$ cat config.mk
export PLATFORM = asap7
export DESIGN_NAME = cdb_broadcaster
export DESIGN_NICKNAME = d
export VERILOG_FILES = /design/src/rtl/cdb_pkg.sv /design/src/rtl/cdb_broadcaster_rr_arbiter.sv /design/src/rtl/cdb_broadcaster.sv
export SDC_FILE = /design/constraint.sdc
export NUM_CORES = 1
export LEC_CHECK = 0
export ABC_AREA = 1
export BUFFER_PORTS_ARGS = -buffer_cell BUFx2_ASAP7_75t_R
export CORE_MARGIN = 2
export CORE_UTILIZATION = 45
export CORNER = BC
export CTS_CLUSTER_DIAMETER = 20
export DETAILED_ROUTE_END_ITERATION = 10
export PLACE_DENSITY = 0.66
export REMOVE_ABC_BUFFERS = 1
export SYNTH_ARGS = -nofsm -noshare
export SYNTH_HDL_FRONTEND = slang
export SYNTH_HIERARCHICAL = 1
export SYNTH_MINIMUM_KEEP_SIZE = 0
export SYNTH_SLANG_ARGS = --single-unit
$ cat constraint.sdc
# times in ps, capacitances in fF
create_clock -name clk -period 400 [get_ports clk]
set_input_delay 40 -clock clk [delete_from_list [all_inputs] [get_ports clk]]
set_output_delay 40 -clock clk [all_outputs]
set_load 1 [all_outputs]
$ cat src/rtl/cdb_pkg.sv
// Shared Common Data Bus definitions used by the broadcaster, reservation
// stations and register file.
package cdb_pkg;

    localparam int TAG_W  = 4;
    localparam int DATA_W = 32;

    // Tag value that means "no producer"; it never appears on the bus.
    localparam logic [TAG_W-1:0] NO_TAG = '0;

    // One bus beat as seen by the snooping consumers.
    typedef struct packed {
        logic              valid;
        logic [TAG_W-1:0]  tag;
        logic [DATA_W-1:0] data;
    } cdb_t;

    // Occupancy of a per-unit result slot.
    typedef enum logic {
        SLOT_EMPTY = 1'b0,
        SLOT_FULL  = 1'b1
    } slot_state_e;

endpackage

$ cat src/rtl/cdb_broadcaster_rr_arbiter.sv
// Combinational round-robin arbiter: grants the first requester found when
// scanning upward from ptr, wrapping past N-1. Shared with issue-port logic.
module rr_arbiter #(
    parameter  int N  = 4,
    localparam int IW = (N > 1) ? $clog2(N) : 1
) (
    input  logic [N-1:0]  req,
    input  logic [IW-1:0] ptr,
    output logic [N-1:0]  grant,
    output logic [IW-1:0] grant_idx,
    output logic          any
);

    logic [IW:0]   idx_sum;
    logic [IW-1:0] idx;

    // Scan N positions starting at ptr, wrapping explicitly so non-power-of-2 N works.
    always_comb begin
        grant     = '0;
        grant_idx = '0;
        any       = 1'b0;
        idx_sum   = '0;
        idx       = '0;
        for (int k = 0; k < N; k++) begin
            idx_sum = {1'b0, ptr} + (IW+1)'(k);
            if (idx_sum >= (IW+1)'(N)) begin
                idx_sum = idx_sum - (IW+1)'(N);
            end
            idx = idx_sum[IW-1:0];
            if (!any && req[idx]) begin
                grant[idx] = 1'b1;
                grant_idx  = idx;
                any        = 1'b1;
            end
        end
    end

endmodule

$ cat src/rtl/cdb_broadcaster.sv
// Producer end of the Common Data Bus: one result slot per functional unit,
// round-robin selection, and a registered single-cycle broadcast.
module cdb_broadcaster #(
    parameter  int NUM_FU = 4,
    parameter  int TAG_W  = cdb_pkg::TAG_W,
    parameter  int DATA_W = cdb_pkg::DATA_W,
    localparam int SRC_W  = $clog2(NUM_FU)
) (
    input  logic                     clk,
    input  logic                     rst_n,
    input  logic [NUM_FU-1:0]        fu_valid,
    input  logic [NUM_FU*TAG_W-1:0]  fu_tag,
    input  logic [NUM_FU*DATA_W-1:0] fu_data,
    output logic [NUM_FU-1:0]        fu_ready,
    output logic                     cdb_valid,
    output logic [TAG_W-1:0]         cdb_tag,
    output logic [DATA_W-1:0]        cdb_data,
    output logic [SRC_W-1:0]         cdb_src,
    output logic                     err_tag0
);

    import cdb_pkg::*;

    logic [NUM_FU-1:0] slot_v;
    logic [NUM_FU-1:0] grant;
    logic [NUM_FU-1:0] store;
    logic [NUM_FU-1:0] tag0_hit;
    logic [TAG_W-1:0]  slot_tag  [NUM_FU];
    logic [DATA_W-1:0] slot_data [NUM_FU];
    logic [SRC_W-1:0]  rr_ptr;
    logic [SRC_W-1:0]  grant_idx;
    logic              grant_any;
    logic [TAG_W-1:0]  sel_tag;
    logic [DATA_W-1:0] sel_data;

    rr_arbiter #(.N(NUM_FU)) u_arb (
        .req       (slot_v),
        .ptr       (rr_ptr),
        .grant     (grant),
        .grant_idx (grant_idx),
        .any       (grant_any)
    );

    for (genvar i = 0; i < NUM_FU; i++) begin : g_slot
        slot_state_e       state_q;
        slot_state_e       state_d;
        logic [TAG_W-1:0]  tag_q;
        logic [DATA_W-1:0] data_q;
        logic [TAG_W-1:0]  in_tag;
        logic              accept;

        assign in_tag      = fu_tag[i*TAG_W +: TAG_W];
        assign fu_ready[i] = ~slot_v[i] | grant[i];
        assign accept      = fu_valid[i] & fu_ready[i];
        assign store[i]    = accept & (in_tag != TAG_W'(NO_TAG));
        assign tag0_hit[i] = accept & (in_tag == TAG_W'(NO_TAG));
        assign slot_v[i]   = (state_q == SLOT_FULL);
        assign slot_tag[i] = tag_q;
        assign slot_data[i] = data_q;

        // Slot occupancy: fill on a real accept, drain on grant unless refilled the same cycle.
        always_comb begin
            state_d = state_q;
            case (state_q)
                SLOT_EMPTY: if (store[i]) state_d = SLOT_FULL;
                SLOT_FULL:  if (!store[i] && grant[i]) state_d = SLOT_EMPTY;
                default:    state_d = SLOT_EMPTY;
            endcase
        end

        // Slot state register.
        always_ff @(posedge clk or negedge rst_n) begin
            if (!rst_n) state_q <= SLOT_EMPTY;
            else        state_q <= state_d;
        end

        // Capture the offered tag and data whenever a non-zero tag is accepted.
        always_ff @(posedge clk or negedge rst_n) begin
            if (!rst_n) begin
                tag_q  <= '0;
                data_q <= '0;
            end else if (store[i]) begin
                tag_q  <= in_tag;
                data_q <= fu_data[i*DATA_W +: DATA_W];
            end
        end
    end

    // One-hot grant steers the winning slot onto the bus; zero when nothing is granted.
    always_comb begin
        sel_tag  = '0;
        sel_data = '0;
        for (int k = 0; k < NUM_FU; k++) begin
            if (grant[k]) begin
                sel_tag  = sel_tag  | slot_tag[k];
                sel_data = sel_data | slot_data[k];
            end
        end
    end

    // Round-robin pointer moves just past the winner, wrapping at NUM_FU-1.
    always_ff @(posedge clk or negedge rst_n) begin
        if (!rst_n) begin
            rr_ptr <= '0;
        end else if (grant_any) begin
            rr_ptr <= (grant_idx == SRC_W'(NUM_FU-1)) ? '0 : grant_idx + SRC_W'(1);
        end
    end

    // Registered bus beat and the tag-0 drop pulse.
    always_ff @(posedge clk or negedge rst_n) begin
        if (!rst_n) begin
            cdb_valid <= 1'b0;
            cdb_tag   <= '0;
            cdb_data  <= '0;
            cdb_src   <= '0;
            err_tag0  <= 1'b0;
        end else begin
            cdb_valid <= grant_any;
            cdb_tag   <= sel_tag;
            cdb_data  <= sel_data;
            cdb_src   <= grant_any ? grant_idx : '0;
            err_tag0  <= |tag0_hit;
        end
    end

endmodule
$ cat asap7_excerpts/config.mk
# Some lines of asap7/config.mk
# The design's config.mk overrides what is set with ?=.
export DONT_USE_CELLS          = *x1p*_ASAP7* *xp*_ASAP7*
export DONT_USE_CELLS          += SDF* ICG*
export IO_PLACER_H             ?= M4
export IO_PLACER_V             ?= M5
export MIN_ROUTING_LAYER       ?= M2
export MIN_CLK_ROUTING_LAYER   ?= M4
export MAX_ROUTING_LAYER       ?= M7
$ cat asap7_excerpts/tech.lef
# Some lines of asap7/lef/asap7_tech_1x_201209.lef
LAYER M2
  TYPE ROUTING ;
  DIRECTION HORIZONTAL ;
  WIDTH 0.018 ;
  PITCH 0.045 0.036 ;
END M2
LAYER M3
  TYPE ROUTING ;
  DIRECTION VERTICAL ;
  PITCH 0.036 ;
  WIDTH 0.018 ;
END M3
LAYER M4
  TYPE ROUTING ;
  DIRECTION HORIZONTAL ;
  PITCH 0.048 ;
  WIDTH 0.024 ;
END M4
LAYER M5
  TYPE ROUTING ;
  DIRECTION VERTICAL ;
  PITCH 0.048 ;
  WIDTH 0.024 ;
END M5
LAYER M6
  TYPE ROUTING ;
  DIRECTION HORIZONTAL ;
  PITCH 0.064 ;
  WIDTH 0.032 ;
END M6
LAYER M7
  TYPE ROUTING ;
  DIRECTION VERTICAL ;
  PITCH 0.064 ;
  WIDTH 0.032 ;
  TYPE ROUTING ;
  DIRECTION VERTICAL ;
END M7
# Some lines of asap7/lef/asap7sc7p5t_28_R_1x_220121a.lef
SITE asap7sc7p5t
  CLASS CORE ;
  SIZE 0.054 BY 0.270 ;
END asap7sc7p5t
$ cat asap7_excerpts/setRC.tcl
# Some lines of asap7/setRC.tcl
# Resistance in kohm and capacitance in fF, per um of wire. Final timing uses extracted values instead.
set_layer_rc -layer M2 -resistance 4.62311E-02 -capacitance 1.84542E-01
set_layer_rc -layer M3 -resistance 3.63251E-02 -capacitance 1.53955E-01
set_layer_rc -layer M4 -resistance 2.03083E-02 -capacitance 1.89434E-01
set_layer_rc -layer M5 -resistance 1.93005E-02 -capacitance 1.71593E-01
set_layer_rc -layer M6 -resistance 1.18619E-02 -capacitance 1.76146E-01
set_layer_rc -layer M7 -resistance 1.25311E-02 -capacitance 1.47030E-01
set_wire_rc -signal -resistance 3.23151E-02 -capacitance 1.73323E-01
set_wire_rc -clock -resistance 5.13971E-02 -capacitance 1.44549E-01
$ cat asap7_excerpts/cells.lib
/* An excerpt, not the whole library; the values are those that the flow read. It holds, for a
   selection of cell families, the type with the most instances after synthesis of run 1. It also
   covers part of the worst setup path after layout of run 1. Some of that path's arcs have their
   delay table, with only the index points near the path's slews and loads. Units and nominal
   conditions, the same in each file, are given once. Everything else is left out. */
/* asap7/lib/NLDM/asap7sc7p5t_INVBUF_RVT_FF_nldm_220122.lib.gz */
library (asap7sc7p5t_INVBUF_RVT_FF_nldm_211120) {
  delay_model : table_lookup;
  capacitive_load_unit (1,ff);
  leakage_power_unit : "1pW";
  time_unit : "1ps";
  voltage_unit : "1V";
  nom_temperature : 0;
  nom_voltage : 0.77;
  operating_conditions (PVT_0P77V_0C) {
    process : 1;
    temperature : 0;
    voltage : 0.77;
  }
  lu_table_template (delay_template_7x7_x1) {
    variable_1 : input_net_transition;
    variable_2 : total_output_net_capacitance;
  }
  cell (BUFx3_ASAP7_75t_R) {
    area : 0.08748;
    pin (Y) {
      direction : output;
      function : "A";
      max_capacitance : 92.16;
      timing () {
        related_pin : "A";
        timing_sense : positive_unate;
        timing_type : combinational;
        cell_rise (delay_template_7x7_x1) {
          index_1 ("20, 40, 80");
          index_2 ("5.76, 11.52");
          values ( \
            "20.3944, 25.6585", \
            "24.0605, 29.4169", \
            "28.8689, 34.2457" \
          );
        }
      }
    }
    pin (A) {
      direction : input;
      capacitance : 0.693513;
      rise_capacitance : 0.693366;
      fall_capacitance : 0.693513;
    }
  }
  cell (INVx1_ASAP7_75t_R) {
    area : 0.04374;
    leakage_power () {
      value : 32.6162;
    }
    pin (Y) {
      direction : output;
      function : "!A";
      max_capacitance : 46.08;
    }
    pin (A) {
      direction : input;
      capacitance : 0.683716;
      rise_capacitance : 0.683678;
      fall_capacitance : 0.683716;
    }
  }
}
/* asap7/lib/NLDM/asap7sc7p5t_OA_RVT_FF_nldm_211120.lib.gz */
library (asap7sc7p5t_OA_RVT_FF_nldm_211120) {
  cell (OAI21x1_ASAP7_75t_R) {
    area : 0.11664;
    leakage_power () {
      value : 91.5746;
    }
    pin (Y) {
      direction : output;
      function : "(!A1 * !A2) + (!B)";
      max_capacitance : 46.08;
    }
    pin (A1) {
      direction : input;
      capacitance : 1.23921;
      rise_capacitance : 1.23921;
      fall_capacitance : 1.22492;
    }
    pin (A2) {
      direction : input;
      capacitance : 1.07892;
      rise_capacitance : 1.07761;
      fall_capacitance : 1.07892;
    }
    pin (B) {
      direction : input;
      capacitance : 1.37889;
      rise_capacitance : 1.37827;
      fall_capacitance : 1.37889;
    }
  }
}
/* asap7/lib/NLDM/asap7sc7p5t_SIMPLE_RVT_FF_nldm_211120.lib.gz */
library (asap7sc7p5t_SIMPLE_RVT_FF_nldm_250407) {
  lu_table_template (delay_template_7x7) {
    variable_1 : input_net_transition;
    variable_2 : total_output_net_capacitance;
  }
  cell (NAND2x1_ASAP7_75t_R) {
    area : 0.08748;
    pin (Y) {
      direction : output;
      function : "(!A) + (!B)";
      max_capacitance : 46.08;
      timing () {
        related_pin : "B";
        timing_sense : negative_unate;
        timing_type : combinational;
        cell_fall (delay_template_7x7) {
          index_1 ("5, 10, 20");
          index_2 ("1.44, 2.88");
          values ( \
            "6.60964, 9.56679", \
            "8.04685, 11.0664", \
            "9.95867, 13.8238" \
          );
        }
      }
    }
    pin (A) {
      direction : input;
      capacitance : 1.07898;
      rise_capacitance : 1.07898;
      fall_capacitance : 1.04531;
    }
    pin (B) {
      direction : input;
      capacitance : 1.08055;
      rise_capacitance : 1.07894;
      fall_capacitance : 1.08055;
    }
  }
  cell (NAND3x1_ASAP7_75t_R) {
    area : 0.16038;
    cell_leakage_power : 109.163;
    leakage_power () {
      value : 109.163;
    }
    pin (Y) {
      direction : output;
      function : "(!A) + (!B) + (!C)";
      max_capacitance : 46.08;
    }
    pin (A) {
      direction : input;
      capacitance : 1.42068;
      rise_capacitance : 1.41627;
      fall_capacitance : 1.42068;
    }
    pin (B) {
      direction : input;
      capacitance : 1.38196;
      rise_capacitance : 1.38196;
      fall_capacitance : 1.33708;
    }
    pin (C) {
      direction : input;
      capacitance : 1.33341;
      rise_capacitance : 1.33341;
      fall_capacitance : 1.28371;
    }
  }
  cell (NOR2x2_ASAP7_75t_R) {
    area : 0.1458;
    pin (Y) {
      direction : output;
      function : "(!A * !B)";
      max_capacitance : 92.16;
      timing () {
        related_pin : "B";
        timing_sense : negative_unate;
        timing_type : combinational;
        cell_rise (delay_template_7x7) {
          index_1 ("10, 20");
          index_2 ("2.88, 5.76, 11.52");
          values ( \
            "9.57951, 13.4041, 20.9057", \
            "12.0381, 16.54, 24.08" \
          );
        }
      }
    }
    pin (A) {
      direction : input;
      capacitance : 2.10831;
      rise_capacitance : 2.03878;
      fall_capacitance : 2.10831;
    }
    pin (B) {
      direction : input;
      capacitance : 2.22658;
      rise_capacitance : 2.22658;
      fall_capacitance : 2.22236;
    }
  }
}
/* asap7/lib/NLDM/asap7sc7p5t_SEQ_RVT_FF_nldm_220123.lib */
library (asap7sc7p5t_SEQ_RVT_FF_nldm_220123) {
  lu_table_template (delay_template_7x7) {
    variable_1 : input_net_transition;
    variable_2 : total_output_net_capacitance;
  }
  cell (DFFASRHQNx1_ASAP7_75t_R) {
    area : 0.37908;
    leakage_power () {
      value : 190.671;
    }
    pin (QN) {
      direction : output;
      function : "IQN";
      max_capacitance : 46.08;
      timing () {
        related_pin : "CLK";
        timing_sense : non_unate;
        timing_type : rising_edge;
        cell_fall (delay_template_7x7) {
          index_1 ("5, 10, 20");
          index_2 ("1.44, 2.88, 5.76, 11.52");
          values ( \
            "40.4407, 46.7566, 56.3899, 71.9257", \
            "41.9779, 48.2945, 57.9249, 73.4601", \
            "44.7739, 51.0991, 60.73, 76.2625" \
          );
        }
      }
    }
    pin (CLK) {
      direction : input;
      capacitance : 0.503152;
      rise_capacitance : 0.503152;
      fall_capacitance : 0.502958;
    }
    pin (D) {
      direction : input;
      capacitance : 0.623429;
      rise_capacitance : 0.623429;
      fall_capacitance : 0.620511;
    }
    pin (RESETN) {
      direction : input;
      capacitance : 0.802909;
      rise_capacitance : 0.802909;
      fall_capacitance : 0.800303;
    }
    pin (SETN) {
      direction : input;
      capacitance : 1.16446;
      rise_capacitance : 1.16211;
      fall_capacitance : 1.16446;
    }
    ff (IQN,IQNN) {
      clear : "!SETN";
      clocked_on : "CLK";
      next_state : "!D";
      preset : "!RESETN";
    }
  }
}
# Cells and area after synthesis of run 1, for the excerpt's cell types

Cells by type:

| cell type        | count | area of all instances (sq um) |
|---|---|---|
| INVx1            | 219   | 9.579 |
| DFFASRHQNx1      | 190   | 72.025 |
| NAND3x1          | 142   | 22.774 |
| OAI21x1          | 138   | 16.096 |
| NAND2x1          | 30    | 2.624 |
| BUFx3            | 17    | 1.487 |
| NOR2x2           | 1     | 0.146 |
| other types (20) | 245   | 28.314 |
| total            | 982   | 153.046 |

# Worst setup path after layout of run 1, arc by arc

With extracted wires. A load is pins plus wire; the timer also models wire resistance, so a delay can differ from the table's value at that load.

Kind: register to output
Launch clock arrival: 63.7 ps

Arcs:

| cell type   | arc       | transitions  | input wire delay (ps) | input transition (ps) | load capacitance (fF) | cell delay (ps) |
|---|---|---|---|---|---|---|
| DFFASRHQNx1 | CLK to QN | rise to fall | 0.0                   | 12.5                  | 3.32                  | 50.3 |
| INVx3       | A to Y    | fall to rise | 0.3                   | 29.7                  | 7.61                  | 16.8 |
| BUFx3       | A to Y    | rise to rise | 0.7                   | 23.0                  | 11.34                 | 24.9 |
| AND2x2      | A to Y    | rise to rise | 2.3                   | 28.5                  | 1.18                  | 18.0 |
| NOR2x1      | A to Y    | rise to fall | 0.1                   | 8.1                   | 3.75                  | 15.0 |
| NAND2x2     | B to Y    | fall to rise | 0.5                   | 23.5                  | 4.05                  | 15.5 |
| NAND2x1     | B to Y    | rise to fall | 0.4                   | 19.8                  | 2.32                  | 12.2 |
| NOR2x2      | B to Y    | fall to rise | 0.2                   | 16.3                  | 7.36                  | 17.0 |
| OAI21x1     | A2 to Y   | rise to fall | 0.8                   | 29.1                  | 1.50                  | 11.3 |
| NAND3x1     | A to Y    | fall to rise | 0.1                   | 14.1                  | 2.77                  | 15.9 |
| BUFx6f      | A to Y    | rise to rise | 0.2                   | 26.5                  | 28.59                 | 25.0 |
| INVx1       | A to Y    | rise to fall | 4.0                   | 38.0                  | 2.19                  | 15.6 |
| NAND2x1     | A to Y    | fall to rise | 0.1                   | 19.9                  | 1.78                  | 15.6 |
| BUFx2       | A to Y    | rise to rise | 0.1                   | 17.9                  | 1.73                  | 16.9 |

Arrival: 343.5 ps
Data required time: 360.0 ps
Slack: 16.5 ps

==> qor.txt, run 1 <==
OUTCOME
---------------------------------------------------------------------------------------
Run status                                                                 finished with violations
Failing checks                                                              hold timing

GLOBAL ROUTING
---------------------------------------------------------------------------------------
Gr ovfl total                                                                         0
Pin count of the biggest net entering global routing                                 89
First-pass GRT wire length                                                      5710 um
Tot GR Track Use                                                                  8.98%
Via count of the first global-routing pass                                        10169

SETUP PATH
---------------------------------------------------------------------------------------
Stage delay of the slowest cell on the critical path                              50 ps
Startpoint of the worst register-to-register path                          rr_ptr[0]$_DFFE_PN0P_
Maximum fanout encountered on the critical timing path                               36
CP most frequent cell                                                           NAND2x1
Nature of the critical path startpoint                                             flop
Critical-path cell list                                                    INVx3 -> BUFx3 -> AND2x2 -> NOR2x1 -> NAND2x2 -> NAND2x1 -> NOR2x2 -> OAI21x1 -> NAND3x1 -> BUFx6f -> INVx1 -> NAND2x1 -> BUFx2
Number of buffer and inverter instances along the worst setup path                    5
Cell type group with the largest total delay on the critical path          simple AND/OR/NAND/NOR gates
Critical setup path kind                                                   flop to output port
Element type at the critical path end                                       output port
Required arrival time at the worst endpoint                                      360 ps
Start point of the critical path                                           rr_ptr[0]$_DFFE_PN0P_
Data arrival time at the worst-slack endpoint                                    344 ps
CP max-delay cell                                                           DFFASRHQNx1

PLACEMENT
---------------------------------------------------------------------------------------
Global placement routability congestion                                           0.555
HPWL after detailed placement                                                   2530 um
Port bufs                                                                           193

DIE
---------------------------------------------------------------------------------------
Core area                                                                       332 um2
Std cell rows                                                                        67
Starting utilization of the core area                                             46.1%
Die X                                                                           22.4 um
Die Height                                                                      22.4 um
Die area                                                                        504 um2
I/O pin count                                                                       194

ROUTE
---------------------------------------------------------------------------------------
Via count                                                                         10720
Number of violations reported at the end of detailed-routing iteration 0            203
Total Wirelength                                                                3730 um
Mean routed wirelength per cell                                                 2.24 um
Post-detailed-route count of antenna-violating nets                                   0
TritonRoute pass-1 iters                                                              4
Via density per instance                                                           6.45
Count of unresolved DRC violations after routing                                      0

CLOCK TREE
---------------------------------------------------------------------------------------
Maximum clock path buffer count                                                       2
H-tree Lvls                                                                           4
Clock tree from TritonCTS                                                         built
CTS Sinks                                                                           190
CTS Root Cell                                                                     BUFx4
Insertion delay to the later sink of the worst-skew pair                          65 ps
Inserted Clock Buffers                                                               17
Worst-path clk slew                                                               13 ps

POWER AND IR DROP
---------------------------------------------------------------------------------------
Power density cells                                                        23300 nW/um2
LEAKAGE                                                                         86.6 nW
Worst-case vdd ir drop                                                          8.45 mV
Overall power                                                                   4.49 mW

CELLS AND AREA
---------------------------------------------------------------------------------------
Commonest non-fill, non-tap cell in the layout                                    BUFx2
Number of nets in the finished design                                              1667
Antenna fix cells                                                                     0
Share of final-layout standard cells stronger than drive strength 1               31.5%
Area growth from synthesis to final layout                                        26.0%
Commonest cells after routing, fill and taps aside                         BUFx2, INVx1, DFFASRHQNx1, TIEHIx1, NAND3x1

LOGIC SYNTHESIS
---------------------------------------------------------------------------------------
Number of synthesis warnings                                                         33
Total standard cell area after synthesis                                        153 um2
Synthesis-stage register bit count                                                  190
Mean Syn Cell Area                                                            0.156 um2
Sequential share of the synthesized area                                          47.1%
Synthesized netlist cell count                                                      982
Count of cell types in the netlist                                                   27

HOLD PATH
---------------------------------------------------------------------------------------
Type of the most critical hold path                                        input port to asynchronous set/reset pin

STA
---------------------------------------------------------------------------------------
Setup repair after global routing missed its margin                                  no
Worst-margin pin slew                                                            266 ps
Final TNS setup                                                                    0 ps
Final period util                                                                 95.9%
Total count of hold-check failures in the final report                                1
# setup viols final                                                                   0
Final min period                                                                 384 ps
Worst hold-check slack                                                        -0.860 ps
Clock Skew                                                                      5.20 ps
Peak clock frequency supported by timing                                       2610 MHz
Tightest slew margin relative to the limit                                        16.9%
Max-slew violations                                                                   0

RUN
---------------------------------------------------------------------------------------
Maximum Capacitance Violations                                                        0

## timing repair
action / in CTS / in global routing
gates resized for setup: 10 / 7
hold endpoints to repair: 144 / 5
setup buffers: 2 / 6
pin swaps: 2 / 0
endpoints found under the setup margin: 4 / 4
hold buffers: 165 / 3
## synth_stat cells, drive strengths merged
| master | count | share of area [%] |
|---|---|---|
| INV | 230 | 6.8 |
| DFFASRHQN | 190 | 47 |
| NAND3 | 142 | 15 |
| OAI21 | 138 | 11 |
| AO22 | 70 | 6.0 |
| BUF | 59 | 4.9 |
| AOI21 | 39 | 3.0 |
| NAND2 | 35 | 2.2 |
| OR2 | 35 | 2.0 |
| NOR2 | 31 | 1.8 |
| AND2 | 6 | 0.34 |
| XOR2 | 2 | 0.22 |
| AND3 | 1 | 0.057 |
| AO21 | 1 | 0.057 |
| AOI22 | 1 | 0.095 |
| OR4 | 1 | 0.067 |
| TIEHI | 1 | 0.029 |
## stage by stage
stage	utilization, %	instances	setup slack, ps	area (um2)
after detailed placement	52.4	1456	40.8	174
after global routing	58.1	1662	1.58	193
after CTS	57.8	1653	0.0617	192
after global placement	52.4	1456	44.6	174
final	58.1	1662	16.5	193
after floorplan	-	1112	-37.0	154
## sequential cells by signal (all words and copies together) (netlist names)
register	flops
cdb_data	32
g_slot.tag_q	16
cdb_src	2
g_slot.data_q	128
cdb_valid	1
rr_ptr	2
g_slot.state_q	4
err_tag0	1
cdb_tag	4
## power breakdown
part / switching [mW] / internal, mW / leakage [nW] / total [mW]
combinational: 1.36 / 1.01 / 59.7 / 2.37
clock: 0.270 / 0.338 / 4.89 / 0.608
sequential: 0.240 / 1.27 / 22.0 / 1.51
## worst reg2reg max path, stage by stage (launching register included)
cell         delay [ps]
DFFASRHQNx1          50
INVx3                17
BUFx6f               16
XOR2x1               23
INVx2                15
NAND2x1              18
OAI21x1              26
NAND3x1              26
NAND3x1              14
OAI21x1              20
INVx4                 9
BUFx6f               26
NAND3x1              60
OAI21x1              12
## path summary, 6_finish.rpt
check / to / slack, ps / depth (start not counted)
max: fu_ready[1] / 16 / 13
min: cdb_data[5]$_DFF_PN0_ / -0.9 / 2
max reg2reg: g_slot[0].data_q[4]$_DFFE_PN0P_ / 60 / 13
min reg2reg: g_slot[2].data_q[29]$_DFFE_PN0P_ / 38 / 1
max in group asynchronous: g_slot[2].data_q[28]$_DFFE_PN0P_ / 250 / 3
min in group clk: g_slot[0].data_q[26]$_DFFE_PN0P_ / 2 / 4
## logic make-up (layout without fill, tap and decap cells)
group | Yosys count | after routing | share of synthesized area (%)
buffers and inverters | 289 | 646 | 11.7
other | 1 | 190 | 0.0286
AOI/OAI and AO/OA | 249 | 249 | 19.6
xor gates and xnor gates | 2 | 2 | 0.219
and+or+nand+nor | 251 | 251 | 21.3
DFF | 190 | 190 | 47.1
## area by class of cell
class | count | area, um2
clock buffer | 24 | 4.72
tie | 190 | 8.31
timing repair buffer | 386 | 29.3
tap | 134 | 3.91
fill | 1736 | 139
inverter | 230 | 10.5
multi-input combinational | 502 | 63.3
clock inverter | 6 | 0.758
sequential | 190 | 72.0
## metal layers
| metal | track usage (%) | wire (um) | share of wire [%] |
|---|---|---|---|
| M6 | 0 | 0 | 0 |
| M7 | 0 | 0 | 0 |
| M3 | 19.5 | 1900 | 51 |
| M5 | 2.79 | 160 | 4.3 |
| M2 | 19.1 | 1360 | 37 |
| M4 | 2.23 | 304 | 8.2 |
(Power assumes the default switching activity.)
==> inputs of run 2 (changes only) <==
--- a/config.mk
+++ b/config.mk
@@ -6,13 +6,13 @@
 export NUM_CORES = 1
 export LEC_CHECK = 0
 export ABC_AREA = 1
-export BUFFER_PORTS_ARGS = -buffer_cell BUFx2_ASAP7_75t_R
+export BUFFER_PORTS_ARGS = -buffer_cell BUFx4_ASAP7_75t_R
 export CORE_MARGIN = 2
-export CORE_UTILIZATION = 45
+export CORE_UTILIZATION = 55
 export CORNER = BC
 export CTS_CLUSTER_DIAMETER = 20
 export DETAILED_ROUTE_END_ITERATION = 10
-export PLACE_DENSITY = 0.66
+export PLACE_DENSITY = 0.78
 export REMOVE_ABC_BUFFERS = 1
 export SYNTH_ARGS = -nofsm -noshare
 export SYNTH_HDL_FRONTEND = slang
==> qor.txt, run 2 (synthesis results as in run 1) <==
OUTCOME
---------------------------------------------------------------------------------------
Run status                                                                 finished with violations
Failing checks                                                               slew limit

DIE
---------------------------------------------------------------------------------------
Die Height                                                                      20.7 um
I/O pin count                                                                       194
Std cell rows                                                                        61
Starting utilization of the core area                                             56.1%
Die area                                                                        428 um2
Core area                                                                       273 um2
Die X                                                                           20.7 um

ROUTE
---------------------------------------------------------------------------------------
Mean routed wirelength per cell                                                 2.22 um
TritonRoute pass-1 iters                                                              4
Length of routed M3 wiring                                                      1840 um
Number of violations reported at the end of detailed-routing iteration 0            281
M4 routed wirelength                                                             448 um
Length of routed wiring on M2                                                   1140 um
Count of unresolved DRC violations after routing                                      0
Via density per instance                                                           6.61
Via count                                                                         10751
Post-detailed-route count of antenna-violating nets                                   0
Total Wirelength                                                                3610 um

GLOBAL ROUTING
---------------------------------------------------------------------------------------
Tot GR Track Use                                                                  10.2%
First-pass GRT wire length                                                      5550 um
Gr ovfl total                                                                         0
Pin count of the biggest net entering global routing                                 96
Via count of the first global-routing pass                                        10145

SETUP PATH
---------------------------------------------------------------------------------------
Critical-path cell list                                                    INVx3 -> BUFx3 -> NAND2x1 -> NAND2x1 -> OAI21x1 -> INVx3 -> NAND3x1 -> NAND3x1 -> BUFx5 -> INVx1 -> NAND2x1 -> BUFx4
Data arrival time at the worst-slack endpoint                                    347 ps
Maximum fanout encountered on the critical timing path                               36
Nature of the critical path startpoint                                             flop
CP most frequent cell                                                           NAND2x1
Required arrival time at the worst endpoint                                      360 ps
Stage delay of the slowest cell on the critical path                              51 ps
Critical setup path kind                                                   flop to output port
Cell type group with the largest total delay on the critical path          buffers and inverters
CP max-delay cell                                                           DFFASRHQNx1
Element type at the critical path end                                       output port
Number of buffer and inverter instances along the worst setup path                    6

CLOCK TREE
---------------------------------------------------------------------------------------
Insertion delay to the later sink of the worst-skew pair                          66 ps
CTS Root Cell                                                                     BUFx4
H-tree Lvls                                                                           4
Worst-path clk slew                                                               15 ps
Inserted Clock Buffers                                                               17
Maximum clock path buffer count                                                       2
Clock tree from TritonCTS                                                         built
CTS Sinks                                                                           190

CELLS AND AREA
---------------------------------------------------------------------------------------
Area taken by multi-input logic gates                                          63.4 um2
Commonest non-fill, non-tap cell in the layout                                    INVx1
Max reg flops                                                                       128
Layout filler cell count                                                           1273
Share of final-layout standard cells stronger than drive strength 1               30.6%
Antenna fix cells                                                                     0
Post-layout util                                                                  72.2%
Number of nets in the finished design                                              1642
Largest reg by FF count                                                    g_slot.data_q
Area growth from synthesis to final layout                                        28.9%
Register area                                                                  72.0 um2
Commonest cells after routing, fill and taps aside                         INVx1, BUFx4, DFFASRHQNx1, TIEHIx1, BUFx2
Largest registers in the final layout                                      g_slot.data_q (128), cdb_data (32), g_slot.tag_q (16)

STA
---------------------------------------------------------------------------------------
Tightest slew margin relative to the limit                                       -1.92%
# setup viols final                                                                   0
Post-route worst setup slack                                                    12.6 ps
Clock Skew                                                                      4.65 ps
Max-slew violations                                                                  13
Peak clock frequency supported by timing                                       2580 MHz
Final period util                                                                 96.8%
Final min period                                                                 387 ps
Total count of hold-check failures in the final report                                0
Worst-margin pin slew                                                            326 ps
Worst hold-check slack                                                          4.78 ps
Setup repair after global routing missed its margin                                  no

PLACEMENT
---------------------------------------------------------------------------------------
Post-Place Worst Slack                                                          34.9 ps
Global placement routability congestion                                           0.553
Port bufs                                                                           193
HPWL after detailed placement                                                   2430 um

POWER AND IR DROP
---------------------------------------------------------------------------------------
Switching part of the total                                                       42.0%
LEAKAGE                                                                         91.1 nW
Share of power burned in the clock network                                        13.5%
Internal power                                                                  2.64 mW
Worst-case vdd ir drop                                                          16.9 mV
Sequential share of power                                                         33.3%
Sw Pwr                                                                          1.91 mW
Power density cells                                                        23100 nW/um2
Share of total power in combinational logic                                       53.2%

HOLD PATH
---------------------------------------------------------------------------------------
Type of the most critical hold path                                        input port to flop

RUN
---------------------------------------------------------------------------------------
Maximum Capacitance Violations                                                        0

-- run 2: cell types whose count changed in the layout (fill, tap and decap cells not counted), moves of 3 or more --
cell          change
CKINVDCx6p67      +6
BUFx2           -215
BUFx6f            -8
BUFx4           +192
INVx4             -3
BUFx3             +5
BUFx12            -3
INVx5             +5
-- run 2: worst min-delay path, stage by stage --
cell and delay (ps):
BUFx2 11, BUFx4 18, INVx1 7, AOI21x1 7
-- run 2: what timing repair did --
item	4_1_cts	5_1_grt
hold buffers	144	2
setup buffers	2	4
endpoints found under the setup margin	2	2
pin swaps	0	0
endpoints found under the hold margin	146	2
cloned	0	0
gates resized for setup	4	4
-- run 2: power groups by stage --
stage / Combinational [mW] / Sequential (mW) / Clock [mW]
finish: 2.42 / 1.52 / 0.612
detailed placement: 2.34 / 1.53 / 0
floorplan: 1.83 / 1.50 / 0
global placement: 2.31 / 1.53 / 0
global route: 2.53 / 1.54 / 0.635
CTS: 2.38 / 1.52 / 0.614
-- run 2: final timing paths --
check | cells after the start | from | to | slack, ps
min in group asynchronous | 3 | rst_n | g_slot[3].data_q[16]$_DFFE_PN0P_ | 7
min | 4 | fu_tag[11] | g_slot[2].tag_q[3]$_DFFE_PN0P_ | 5
min reg2reg | 1 | g_slot[3].data_q[2]$_DFFE_PN0P_ | g_slot[3].data_q[2]$_DFFE_PN0P_ | 38
max reg2reg | 13 | rr_ptr[0]$_DFFE_PN0P_ | g_slot[2].data_q[25]$_DFFE_PN0P_ | 31
max in group asynchronous | 4 | rst_n | g_slot[3].data_q[17]$_DFFE_PN0P_ | 220
max | 12 | rr_ptr[0]$_DFFE_PN0P_ | fu_ready[1] | 13
-- run 2: final cells by class --
type | count | area share [%]
clock buffer | 19 | 1.91
clock inverter | 13 | 1.54
inverter | 230 | 5.34
multi-input combinational | 502 | 32.2
sequential | 190 | 36.5
tap | 122 | 1.80
tie | 190 | 4.21
timing repair buffer | 361 | 16.5
-- run 2: metrics by stage --
step / area, um2 / power (mW) / std cells / TNS, ps
after floorplan: 154 / 3.33 / 1112 / -4832
after global placement: 179 / 3.83 / 1443 / 0
after detailed placement: 179 / 3.87 / 1443 / 0
after CTS: 197 / 4.51 / 1621 / 0
after global routing: 197 / 4.70 / 1627 / 0
final: 197 / 4.55 / 1627 / 0
-- run 2: routing by layer --
layer / GRT usage, % / share of wire, % / vias up
M7: 0 / 0 / -
M6: 0 / 0 / 0
M5: 3.66 / 5.1 / 2
M4: 3.13 / 12 / 149
M3: 21.5 / 51 / 807
M2: 21.3 / 31 / 5834
M1: - / - / 3959
